$ cat src/rtl/ip_packet_rx.sv
// rtl/ip_packet_rx.sv - Ethernet/IPv4 receive parser and filter for accelerator messages
//
// Parses the fixed 60-byte Ethernet+IPv4 frame produced by the accelerator TX
// path. It checks the destination address, the type fields and the header
// checksum. For an accepted frame it presents the sender's IP/MAC and the
// 10-bit message on a valid/ready handshake.
//
// Ports:
//   ACLK                    in   1  clock, rising edge
//   ARESET                  in   1  asynchronous active-low reset
//   ACCELERATOR_IP_ADDRESS  in  32  local IP, must equal frame dst IP
//   ACCELERATOR_MAC_ADDRESS in  48  local MAC, frame dst MAC must match or be broadcast
//   MAC_DATA_IN             in   8  RX byte
//   MAC_DATA_VALID          in   1  RX byte valid
//   MAC_DATA_READY          out  1  RX byte accepted on VALID & READY
//   MAC_DATA_LAST           in   1  last byte of frame
//   MAC_DATA_TUSER          in   1  MAC error flag, meaningful with LAST only
//   SENDER_IP_ADDRESS       out 32  src IP of accepted frame
//   SENDER_MAC_ADDRESS      out 48  src MAC of accepted frame
//   RECEIVED_MESSAGE        out 10  message of accepted frame
//   MESSAGE_VALID           out  1  message outputs valid, held until MESSAGE_READY
//   MESSAGE_READY           in   1  accelerator consumes message
//   RX_DROP                 out  1  one-cycle pulse, frame rejected
module ip_packet_rx #(
   parameter logic [15:0] ETH_TYPE    = 16'h8000,
   parameter logic [7:0]  IP_PROTOCOL = 8'h04,
   parameter logic [15:0] IP_LENGTH   = 16'd46,
   parameter int          FRAME_BYTES = 60
) (
   input  logic        ACLK,
   input  logic        ARESET,
   input  logic [31:0] ACCELERATOR_IP_ADDRESS,
   input  logic [47:0] ACCELERATOR_MAC_ADDRESS,
   input  logic [7:0]  MAC_DATA_IN,
   input  logic        MAC_DATA_VALID,
   output logic        MAC_DATA_READY,
   input  logic        MAC_DATA_LAST,
   input  logic        MAC_DATA_TUSER,
   output logic [31:0] SENDER_IP_ADDRESS,
   output logic [47:0] SENDER_MAC_ADDRESS,
   output logic [9:0]  RECEIVED_MESSAGE,
   output logic        MESSAGE_VALID,
   input  logic        MESSAGE_READY,
   output logic        RX_DROP
);

   localparam logic [5:0] LAST_IDX = 6'(FRAME_BYTES - 1);

   typedef enum logic [2:0] {
      S_IDLE,
      S_HEADER,
      S_DATA,
      S_DISCARD,
      S_HOLD
   } state_t;

   state_t      r_state;
   state_t      w_next;

   logic        r_ready;
   logic        r_drop;
   logic        r_valid;
   logic [5:0]  r_cnt;
   logic        r_err;
   logic        r_mac_uc;
   logic        r_mac_bc;
   logic [7:0]  r_hi;
   logic [15:0] r_sum;
   logic [47:0] r_src_mac;
   logic [31:0] r_src_ip;
   logic [9:0]  r_msg;
   logic [31:0] r_out_ip;
   logic [47:0] r_out_mac;
   logic [9:0]  r_out_msg;

   logic        w_beat;
   logic        w_rx;
   logic [5:0]  w_idx;
   logic [47:0] w_mac_sh;
   logic [31:0] w_ip_sh;
   logic [1:0]  w_ip_off;
   logic        w_dmac_hit;
   logic        w_dmac_bc;
   logic        w_field_bad;
   logic [15:0] w_word;
   logic [16:0] w_sum_full;
   logic [15:0] w_sum_next;
   logic        w_frame_ok;
   logic        w_drop;
   logic        w_accept;

   assign w_beat = MAC_DATA_VALID & r_ready;
   // Field parsing only while a frame is being mapped; DISCARD just drains.
   assign w_rx   = w_beat & ((r_state == S_IDLE) | (r_state == S_HEADER) | (r_state == S_DATA));
   // The IDLE beat is byte 0 of the frame.
   assign w_idx  = (r_state == S_IDLE) ? 6'd0 : r_cnt;

   // Address bytes arrive least-significant byte first.
   assign w_mac_sh   = ACCELERATOR_MAC_ADDRESS >> {w_idx[2:0], 3'b000};
   assign w_ip_off   = w_idx[1:0] - 2'd2;  // bytes 30..33 -> 0..3
   assign w_ip_sh    = ACCELERATOR_IP_ADDRESS >> {w_ip_off, 3'b000};
   assign w_dmac_hit = (MAC_DATA_IN == w_mac_sh[7:0]);
   assign w_dmac_bc  = (MAC_DATA_IN == 8'hFF);

   // The IP address fields arrive low byte first, so their checksum words are
   // reassembled byte-swapped to obtain the numeric 16-bit halves.
   assign w_word     = (w_idx >= 6'd27) ? {MAC_DATA_IN, r_hi} : {r_hi, MAC_DATA_IN};
   assign w_sum_full = {1'b0, r_sum} + {1'b0, w_word};
   assign w_sum_next = w_sum_full[15:0] + {15'd0, w_sum_full[16]};

   assign w_frame_ok = (r_mac_uc | r_mac_bc) & ~r_err & (r_sum == 16'hFFFF) & ~MAC_DATA_TUSER;

   always_comb begin
      w_field_bad = 1'b0;
      case (w_idx)
         6'd12:                     w_field_bad = (MAC_DATA_IN != ETH_TYPE[15:8]);
         6'd13:                     w_field_bad = (MAC_DATA_IN != ETH_TYPE[7:0]);
         6'd14:                     w_field_bad = (MAC_DATA_IN != 8'h45);
         6'd16:                     w_field_bad = (MAC_DATA_IN != IP_LENGTH[15:8]);
         6'd17:                     w_field_bad = (MAC_DATA_IN != IP_LENGTH[7:0]);
         6'd23:                     w_field_bad = (MAC_DATA_IN != IP_PROTOCOL);
         6'd30, 6'd31, 6'd32, 6'd33: w_field_bad = (MAC_DATA_IN != w_ip_sh[7:0]);
         default:                   w_field_bad = 1'b0;
      endcase
   end

   always_ff @(posedge ACLK or negedge ARESET) begin
      if (!ARESET) begin
         r_state <= S_IDLE;
      end else begin
         r_state <= w_next;
      end
   end

   always_comb begin
      w_next   = r_state;
      w_drop   = 1'b0;
      w_accept = 1'b0;
      case (r_state)
         S_IDLE: begin
            if (w_beat) begin
               if (MAC_DATA_LAST) begin
                  w_drop = 1'b1;
               end else begin
                  w_next = S_HEADER;
               end
            end
         end
         S_HEADER, S_DATA: begin
            if (w_beat) begin
               if (r_cnt == LAST_IDX) begin
                  if (!MAC_DATA_LAST) begin
                     w_next = S_DISCARD;
                  end else if (w_frame_ok) begin
                     w_next   = S_HOLD;
                     w_accept = 1'b1;
                  end else begin
                     w_next = S_IDLE;
                     w_drop = 1'b1;
                  end
               end else if (MAC_DATA_LAST) begin
                  w_next = S_IDLE;
                  w_drop = 1'b1;
               end else if (r_cnt >= 6'd33) begin
                  w_next = S_DATA;
               end else begin
                  w_next = S_HEADER;
               end
            end
         end
         S_DISCARD: begin
            if (w_beat && MAC_DATA_LAST) begin
               w_next = S_IDLE;
               w_drop = 1'b1;
            end
         end
         S_HOLD: begin
            // MESSAGE_VALID is always high in HOLD.
            if (MESSAGE_READY) begin
               w_next = S_IDLE;
            end
         end
         default: w_next = S_IDLE;
      endcase
   end

   always_ff @(posedge ACLK or negedge ARESET) begin
      if (!ARESET) begin
         r_ready   <= 1'b0;
         r_drop    <= 1'b0;
         r_valid   <= 1'b0;
         r_cnt     <= 6'd0;
         r_err     <= 1'b0;
         r_mac_uc  <= 1'b0;
         r_mac_bc  <= 1'b0;
         r_hi      <= 8'd0;
         r_sum     <= 16'd0;
         r_src_mac <= 48'd0;
         r_src_ip  <= 32'd0;
         r_msg     <= 10'd0;
         r_out_ip  <= 32'd0;
         r_out_mac <= 48'd0;
         r_out_msg <= 10'd0;
      end else begin
         r_ready <= (w_next != S_HOLD);
         r_drop  <= w_drop;

         if (w_accept) begin
            r_valid   <= 1'b1;
            r_out_ip  <= r_src_ip;
            r_out_mac <= r_src_mac;
            r_out_msg <= r_msg;
         end else if ((r_state == S_HOLD) && MESSAGE_READY) begin
            r_valid <= 1'b0;
         end

         if (w_rx) begin
            r_cnt <= w_idx + 6'd1;
            if (w_idx == 6'd0) begin
               r_err    <= 1'b0;
               r_sum    <= 16'd0;
               r_mac_uc <= w_dmac_hit;
               r_mac_bc <= w_dmac_bc;
            end else begin
               if (w_idx <= 6'd5) begin
                  r_mac_uc <= r_mac_uc & w_dmac_hit;
                  r_mac_bc <= r_mac_bc & w_dmac_bc;
               end
               if (w_field_bad) begin
                  r_err <= 1'b1;
               end
               if ((w_idx >= 6'd15) && (w_idx <= 6'd33) && w_idx[0]) begin
                  r_sum <= w_sum_next;
               end
            end
            if (!w_idx[0]) begin
               r_hi <= MAC_DATA_IN;
            end
            // Shift in from the top so the first byte lands in bits [7:0].
            if ((w_idx >= 6'd6) && (w_idx <= 6'd11)) begin
               r_src_mac <= {MAC_DATA_IN, r_src_mac[47:8]};
            end
            if ((w_idx >= 6'd26) && (w_idx <= 6'd29)) begin
               r_src_ip <= {MAC_DATA_IN, r_src_ip[31:8]};
            end
            if (w_idx == 6'd34) begin
               r_msg[9:8] <= MAC_DATA_IN[1:0];
            end
            if (w_idx == 6'd35) begin
               r_msg[7:0] <= MAC_DATA_IN;
            end
         end
      end
   end

   assign MAC_DATA_READY     = r_ready;
   assign RX_DROP            = r_drop;
   assign MESSAGE_VALID      = r_valid;
   assign SENDER_IP_ADDRESS  = r_out_ip;
   assign SENDER_MAC_ADDRESS = r_out_mac;
   assign RECEIVED_MESSAGE   = r_out_msg;

endmodule

$ cat config.mk
export PLATFORM = ihp-sg13g2
export DESIGN_NAME = ip_packet_rx
export DESIGN_NICKNAME = d
export VERILOG_FILES = /design/src/rtl/ip_packet_rx.sv
export SDC_FILE = /design/constraint.sdc
export NUM_CORES = 1
export LEC_CHECK = 0
export ABC_CLOCK_PERIOD_IN_PS = 7600
export BUFFER_PORTS_ARGS = -buffer_cell sg13g2_buf_2
export CAP_MARGIN = 20
export CORE_ASPECT_RATIO = 0.7
export CORE_MARGIN = 24
export CORE_UTILIZATION = 60
export DETAILED_ROUTE_END_ITERATION = 12
export PLACE_DENSITY = 0.94
export SLEW_MARGIN = 25
export SYNTH_ARGS = -nofsm -noshare
export SYNTH_HDL_FRONTEND = slang
export SYNTH_SLANG_ARGS = --single-unit
$ cat constraint.sdc
create_clock -name ACLK -period 7.6 [get_ports ACLK]
set_input_delay 0.76 -clock ACLK [delete_from_list [all_inputs] [get_ports ACLK]]
set_output_delay 0.76 -clock ACLK [all_outputs]
set_load 0.01 [all_outputs]
# == Word level (Yosys, flattened, before mapping) ==
# Index checks and enable logic that the tools add are counted.
# word_totals
reg_bits,219
input_bits,94
wordCells,132
# classes
add_sub_neg,4
n_lt_le_gt_ge,9
n_eq_ne,26
n_shift,2
n_mux,37
n_bitwise,13
reduce_logical,24
# ops
cell,n
16-bit two-way mux,3
48-bit by 6-bit >> shifter with 8-bit output,1
32-bit by 5-bit >> shifter with 8-bit output,1
6-bit by 5-bit == test with 1-bit output (second input constant),5
6-bit == test (second input constant),5
3-bit two-way mux,8
1-bit two-way mux,20
6-bit by 4-bit == test with 1-bit output (second input constant),3
16-bit by 16-bit adder with 17-bit output,1
16-bit by 1-bit adder with 16-bit output,1
16-bit == test (second input constant),1
2-bit AND reduction,8
6-bit by 5-bit greater-or-equal comparator with 1-bit output (second input constant),2
3-bit case mux with 4 select lines,1
8-bit == test,1
8-bit == test (second input constant),1
8-bit by 3-bit inequality test with 1-bit output (second input constant),1
8-bit by 6-bit inequality test with 1-bit output (second input constant),1
8-bit by 7-bit inequality test with 1-bit output (second input constant),1
8-bit inequality test,1
8-bit inequality test (second input constant),1
2-bit nonzero test,4
8-bit nonzero test,1
1-bit AND,7
other kinds (24),36

# == Depth between registers and ports, before layout ==
# Gate-level depths: netlist of the first run.
# logic_depth
word_depth,10
ltp_mapped,19
depth_no_buf,13

# == Worst setup path before layout of the first run ==
# Ideal clock, no wire load.
# synth_timing
kind,input -> register
from,in MAC_DATA_IN[1]
to,reg r_sum[12]
setup_ps,119
arrival_time_ps,2760
required_ps,7481
slack_ps,4721
stages,16
cell_sequence,buf_1 -> a22oi_1 -> o21ai_1 -> mux2_1 -> a221oi_1 -> nor4_2 -> buf_8 -> nor3_2 -> o21ai_1 -> a221oi_1 -> buf_4 -> or4_1 -> nor4_2 -> a21oi_1 -> or4_1 -> nand3_1
# synth_between
elab_chain_len,5
# synth_lines
element,line_no,source
"start, declared",34,"input logic [7:0] MAC_DATA_IN,"
16-bit two-way mux,107,"assign w_word = (w_idx >= 6'd27) ? {MAC_DATA_IN, r_hi} : {r_hi, MAC_DATA_IN};"
16-bit by 16-bit adder with 17-bit output,108,"assign w_sum_full = {1'b0, r_sum} + {1'b0, w_word};"
16-bit by 1-bit adder with 16-bit output,109,"assign w_sum_next = w_sum_full[15:0] + {15'd0, w_sum_full[16]};"
16-bit two-way mux,232,if ((w_idx >= 6'd15) && (w_idx <= 6'd33) && w_idx[0]) begin
16-bit two-way mux,219,if (w_idx == 6'd0) begin
"end signal, assigned",233,r_sum <= w_sum_next;
"end, declared",68,logic [15:0] r_sum;
# No other way between the ends. The select of a mux whose other input is x is not followed.
# A chain may end at the register's enable or synchronous reset.

# == Worst setup path in the final report of the first run ==
# layout_timing
from,reg r_cnt[0]
to,reg r_sum[12]
# layout_between
elab_chain_len,7
# layout_lines
element,line_no,source
"start, declared",63,logic [5:0] r_cnt;
"start signal, assigned",218,r_cnt <= w_idx + 6'd1;
6-bit two-way mux *,96,assign w_idx = (r_state == S_IDLE) ? 6'd0 : r_cnt;
6-bit by 5-bit greater-or-equal comparator with 1-bit output,107,
16-bit two-way mux,107,
16-bit by 16-bit adder with 17-bit output,108,
16-bit by 1-bit adder with 16-bit output,109,
16-bit two-way mux,232,
16-bit two-way mux,219,
# Mark *: on every way between the ends. The rest lies on a longest branch, timed or not. The select of a mux whose other input is x is not followed.

==> results of run 1 <==
-- power by group --
part	internal, uW	total (uW)	switching, uW
clock	599	918	318
combinational	146	329	183
sequential	1670	1720	47.4
-- through the flow --
stage,hold slack [ps],std cells
after floorplan,271.8,1107
after detailed placement,301.7,1317
after global placement,287.2,1317
after global routing,319.6,1351
after CTS,308.0,1351
final,312.2,1351
-- worst reg2reg max path: cells and delay by family (launching register included) --
family / cells / stage delay (ps)
AND/OR/NAND/NOR: 7 / 1180
multiplexers: 1 / 270
buffers and inverters: 2 / 490
flip-flops: 1 / 240
AO/OA/AOI/OAI: 4 / 890
XOR/XNOR: 1 / 160
-- layout by cell type, fill, tap and decap left out, drive strengths merged --
cell    count
and2       26
a22oi      26
or2        13
a21oi      63
xnor2      32
a221oi     20
nor3       34
nand2      53
nor2       49
o21ai      69
and3        5
mux2      221
nand4      15
dfrbpq    219
nor2b      11
nor4       18
xor2       11
or3         9
buf       347
nand2b     15
a21o       12
inv        25
nand3b     11
nand3      43
or4         4
-- cells by family after synthesis --
kind of cell | after synthesis | synth area share
mux | 221 | 0.1901
flops | 219 | 0.5084
compound gates | 190 | 0.09109
xor+xnor | 43 | 0.02958
simple gates | 306 | 0.1327
buf+inv | 128 | 0.04815
-- layout make-up --
class | count | area share
inverter | 25 | 0.005608
clock buffer | 34 | 0.05907
timing repair buffer | 313 | 0.1075
multi-input combinational | 760 | 0.3857
sequential | 219 | 0.4421
-- flip-flops by register name, summed over array words and instances, names as in the netlist, 6 cells and up --
signal / count
r_sum: 16
r_src_ip: 32
r_src_mac: 48
SENDER_MAC_ADDRESS: 48
r_cnt: 6
RECEIVED_MESSAGE: 10
r_msg: 10
r_hi: 8
SENDER_IP_ADDRESS: 32
-- routing by layer --
layer	track usage	vias to the layer above
Metal2	0.2349	4177
Metal4	0.004017	9
Metal5	0	-
Metal1	-	4591
Metal3	0.1732	362
-- final timing paths --
check,depth (start not counted),from,slack (ps),endpoint
setup / recovery,15,r_cnt[0],4250,r_sum[12]
hold / removal,1,SENDER_IP_ADDRESS[13],310,SENDER_IP_ADDRESS[13]
setup reg to reg,15,r_cnt[0],4250,r_sum[12]
hold reg to reg,1,SENDER_IP_ADDRESS[13],310,SENDER_IP_ADDRESS[13]
max in group asynchronous,8,ARESET,5350,SENDER_IP_ADDRESS[2]
min in group asynchronous,1,ARESET,720,r_src_mac[0]
==> metrics.csv, run 1 <==
stage,metric,value,unit
route,vias,9139,
outcome,outcome,"finished, final reports clean",
sta,fin_skew,5.357,ps
die,rows,40,
die,start_util,0.6240,
synthesis,synth_most_common_cell,mux2_1,
clock_network,cts.clk_slew.worst_paths,30,ps
layout,final_core_util,0.7175,
sta,worstMarginPinSlew,482.8,ps
worst_setup_path,cp-end-kind,flip-flop,
route,wl_metal2,21590,um
grt,grt_pass1_vias,9474,
synthesis,synth_top_area_frac,0.5084,
route,via_per_inst,6.765,
sta,min_period_over_period,0.4409,
placed_design,post_dp_cell_area,22830,um^2
worst_hold_path,hold_class,flip-flop to flip-flop,
sta,max_freq,298.5,MHz
route,drt-total-wl,44440,um
worst_setup_path,crit_path_start_kind,flip-flop,
sta,rsz0062_at_grt,no,
route,drtPass1Iterations,5,
sta,tns,0,ps
synthesis,synth_ff_type,dfrbpq_1,
clock_network,clock_latency,290,ps
clock_network,clockRootBuffer,buf_8,
synthesis,netlist_area,21100,um^2
layout,seqCellArea,10730,um^2
die,ios,187,
clock_network,cts_setup_buffers,0,
grt,grt_pass1_wl,67080,um
flow_run,cap_violations,0,
worst_setup_path,crit_fanout,8,
clock_network,cts.sinks,219,
worst_setup_path,crit_buf_inv,2,
synthesis,syn_inst,1107,
worst_setup_path,crit_path_cell_trace,nand2_1 > a221oi_1 > buf_1 > mux2_1 > xnor2_1 > nor4_2 > buf_1 > nor3_2 > o21ai_1 > a221oi_1 > or4_1 > nor4_2 > a21oi_1 > or4_1 > nand3_1,
route,drtIter0Drc,650,
synthesis,avgSynthCellArea,19.06,um^2
worst_setup_path,path_class,flip-flop to flip-flop,
sta,drv_fanout,0,
clock_network,cts_max_path_buffers,3,
grt,antenna_found_initial,0,
sta,finalWorstSetupSlack,4249,ps
clock_network,holdBufCountCts,0,
layout,syn_to_final_growth,14.99,%
route,top_layer_used,Metal5,
synthesis,syn_nets,1201,
synthesis,yosysTopAreaCell,dfrbpq_1,
grt,grt.total_usage,0.1015,
layout,num_antenna_cells,0,
synthesis,ys_warn_count,1,
route,drc,0,
route,wire_per_inst,32.89,um
grt,grt_max_degree,9,
placed_design,port_buffers,186,
route,wl_metal3,20950,um
placed_design,dp_slack,4109,ps
sta,fin_crit,3351,ps
worst_setup_path,crit_required,7780,ps
power_and_ir_drop,ir_worst_vdd,1.501,mV
synthesis,yosys-top-cells-count,"mux2_1, dfrbpq_1, buf_1",
sta,maxSlewViolCount,0,
worst_setup_path,critical_path_arrival,3530,ps
die,chipHeight,204.9,um
clock_network,cts_buffers,33,
power_and_ir_drop,totalPowerFinal,2969,uW
sta,hold_violations,0,
route,metal4WireLength,1851,um
clock_network,cts_resized,0,
placed_design,place.gp.congestion,0.6040,
die,dieArea,55770,um^2
worst_setup_path,cp_top_family,simple AND/OR/NAND/NOR gates,
layout,fillers,1387,
layout,layout-drive-gt1-share,0.1665,
layout,final_nets,1446,
worst_setup_path,crit_path_top_delay_cell,a221oi_1,
die,die_w,272.2,um
synthesis,synth_area_leaders,"dfrbpq_1, mux2_1, o21ai_1",
placed_design,hpwl,34870,um
power_and_ir_drop,p_leak,0.7839,uW
power_and_ir_drop,p_per_area,122.4,nW/um^2
grt,gr-total-overflow,0,
synthesis,netlist-cell-type-count,31,
synthesis,ys_seq_area_frac,0.5084,
sta,setup_viol_count_final,0,
sta,max_slew_margin,0.8075,
layout,final_area,24270,um^2
die,num_tap_cells,0,
clock_network,cts_tree,built,
route,ant_nets,0,
layout,multi_input_area,9359,um^2
synthesis,synth-seq-cells,219,
worst_setup_path,critPathMaxStageDelay,320,ps
die,core_area,33820,um^2
clock_network,htreeDepth,2,
Note: power is estimated with default switching activity, not from simulation.
==> run 2: changes to the inputs <==
- ABC_CLOCK_PERIOD_IN_PS: 7600 -> 3100
- CORE_UTILIZATION: 60 -> 58
- PLACE_DENSITY: 0.94 -> 0.92
- clock period: 7.6 -> 3.1 ns (I/O delays scaled with it)
==> run 2 against run 1 <==
  * First-iteration DRC count fell by 14%
  * Final area rose by 0.54%
  * Largest power group unchanged
  * Count of clock-buffer cells in the layout did not move
  * Critical path type unchanged
==> metrics.csv, run 2 (synthesis gave the netlist of run 1 again) <==
stage,metric,value,unit,change
outcome,outcome,"finished, final reports clean",,unchanged
clock_network,cts.clk_slew.worst_paths,30,ps,about the same
die,dieArea,57290,um^2,was 55770 um^2
sta,worstMarginPinSlew,503.7,ps,was 482.8 ps
layout,final_cell_mix,"mux2_1, dfrbpq_1, buf_2",,unchanged
sta,max_freq,338.1,MHz,was 298.5 MHz
sta,fin_skew,9.802,ps,was 5.357 ps
sta,rsz0062_at_grt,no,,unchanged
layout,layout-drive-gt1-share,0.1709,,was 0.1665
clock_network,clock_latency,300,ps,was 290 ps
placed_design,dp_cells,1323,,was 1317
layout,final_core_util,0.6919,,was 0.7175
layout,final_common_cell,mux2_1,,unchanged
die,num_tap_cells,0,,unchanged
power_and_ir_drop,ir_worst_vdd,4.288,mV,was 1.501 mV
sta,min_period_over_period,0.9542,,was 0.4409
flow_run,cap_violations,0,,unchanged
clock_network,cts.sinks,219,,unchanged
power_and_ir_drop,p_per_area,298.4,nW/um^2,was 122.4 nW/um^2
layout,final_area,24400,um^2,was 24270 um^2
clock_network,holdBufCountCts,0,,unchanged
power_and_ir_drop,p_leak,0.8647,uW,was 0.7839 uW
sta,finalWorstSetupSlack,142.0,ps,was 4249 ps
layout,fillers,1517,,was 1387
route,ant_nets,0,,unchanged
route,via_per_inst,6.720,,was 6.765
worst_setup_path,cp-end-kind,flip-flop,,unchanged
layout,syn_to_final_growth,15.60,%,was 14.99%
die,rows,41,,was 40
clock_network,cts_buffers,33,,unchanged
layout,finalNonFillerCells,1363,,was 1351
sta,max_slew_margin,0.7991,,was 0.8075
sta,fin_crit,2958,ps,was 3351 ps
grt,grt_pass1_vias,9437,,was 9474
worst_setup_path,crit_path_top_delay_cell,or4_1,,was a221oi_1
grt,gr-total-overflow,0,,unchanged
worst_setup_path,critPathMaxStageDelay,270,ps,was 320 ps
placed_design,post_dp_cell_area,22890,um^2,was 22830 um^2
worst_setup_path,ff2ff_path_depth,17,,was 15
grt,grt_pass1_wl,66830,um,was 67080 um
layout,num_antenna_cells,0,,unchanged
sta,drv_fanout,0,,unchanged
placed_design,hpwl,34580,um,was 34870 um
sta,tns,0,ps,unchanged
die,chipHeight,207.6,um,was 204.9 um
sta,setup_viol_count_final,0,,unchanged
route,drtPass1Iterations,5,,unchanged
placed_design,port_buffers,186,,unchanged
die,start_util,0.5985,,was 0.6240
placed_design,dp_slack,167.6,ps,was 4109 ps
worst_setup_path,path_class,flip-flop to flip-flop,,unchanged
clock_network,clockRootBuffer,buf_8,,unchanged
grt,antenna_found_initial,0,,unchanged
route,wire_per_inst,32.54,um,was 32.89 um
clock_network,cts_tree,built,,unchanged
layout,final_nets,1458,,was 1446
worst_setup_path,crit_path_start_kind,flip-flop,,unchanged
placed_design,place.gp.congestion,0.5992,,was 0.6040
route,vias,9160,,was 9139
worst_hold_path,whs_path_depth,3,,was 1
route,drt-total-wl,44350,um,was 44440 um
worst_setup_path,crit_path_cell_trace,nand2_1 > a221oi_1 > buf_4 > buf_4 > buf_2 > mux2_1 > xnor2_1 > nor2_1 > nand4_1 > nor4_2 > a221oi_1 > or4_1 > nor4_2 > buf_2 > nand3b_1 > nand2b_1 > a22oi_1,,was nand2_1 > a221oi_1 > buf_1 > mux2_1 > xnor2_1 > nor4_2 > buf_1 > nor3_2 > o21ai_1 > a221oi_1 > or4_1 > nor4_2 > a21oi_1 > or4_1 > nand3_1
worst_setup_path,critical_path_arrival,3120,ps,was 3530 ps
worst_setup_path,crit_fanout,8,,unchanged
die,ios,187,,unchanged
grt,grt_max_degree,9,,unchanged
clock_network,htreeDepth,2,,unchanged
worst_setup_path,crit_required,3270,ps,was 7780 ps
sta,maxSlewViolCount,0,,unchanged
worst_hold_path,hold_class,input pin to flip-flop,,was flip-flop to flip-flop
route,drtIter0Drc,559,,was 650
grt,grt.total_usage,0.09848,,was 0.1015
die,core_area,35260,um^2,was 33820 um^2
die,die_w,276.0,um,was 272.2 um
sta,hold_violations,0,,unchanged
clock_network,cts_max_path_buffers,3,,unchanged
route,drc,0,,unchanged
==> run 2: final timing paths <==
path | start | end | slack, ps
worst max-delay path | r_cnt[4] | r_sum[15] | 140
worst min-delay path | MAC_DATA_VALID | RX_DROP | 220
worst max register to register | r_cnt[4] | r_sum[15] | 140
worst min register to register | r_src_mac[42] | r_src_mac[42] | 300
max in group asynchronous | ARESET | SENDER_IP_ADDRESS[22] | 1830
min in group asynchronous | ARESET | r_src_mac[1] | 260
==> run 2: final cells by class <==
class | count | area, um^2 | area share
sequential | 219 | 10730 | 0.4398
clock buffer | 34 | 1433 | 0.05875
inverter | 25 | 136.1 | 0.005578
timing repair buffer | 325 | 2723 | 0.1116
multi-input combinational | 760 | 9375 | 0.3843
==> run 2: per-layer routing <==
layer | global-route usage | routed length [um] | vias up
Metal3 | 0.1723 | 21670 | 271
Metal5 | 0 | 7 | -
Metal1 | - | - | 4620
Metal2 | 0.2263 | 21220 | 4267
Metal4 | 0.001225 | 1451 | 2
==> run 2: power breakdown <==
part,internal (uW),switching [uW]
sequential,4100,114
combinational,360,449
clock,1470,783
==> run 2: what timing repair did <==
item | 4_1_cts | 5_1_grt
setup buffers | 0 | 6
setup endpoints to repair | 0 | 10
resized for setup | 0 | 3
==> run 2: worst max-delay path, delay by kind of cell (launching register included) <==
kind / cells / cell delay, ps
mux: 1 / 250
compound gates: 3 / 380
buf+inv: 4 / 580
xor+xnor: 1 / 130
flops: 1 / 230
simple gates: 8 / 1230
==> run 2: through the flow <==
| step | total power [uW] | hold slack [ps] |
|---|---|---|
| floorplan | 4778 | 271.8 |
| global placement | 4994 | 287.0 |
| detailed placement | 5037 | 291.6 |
| CTS | 7271 | 206.9 |
| global route | 7482 | 211.5 |
| finish | 7280 | 223.6 |
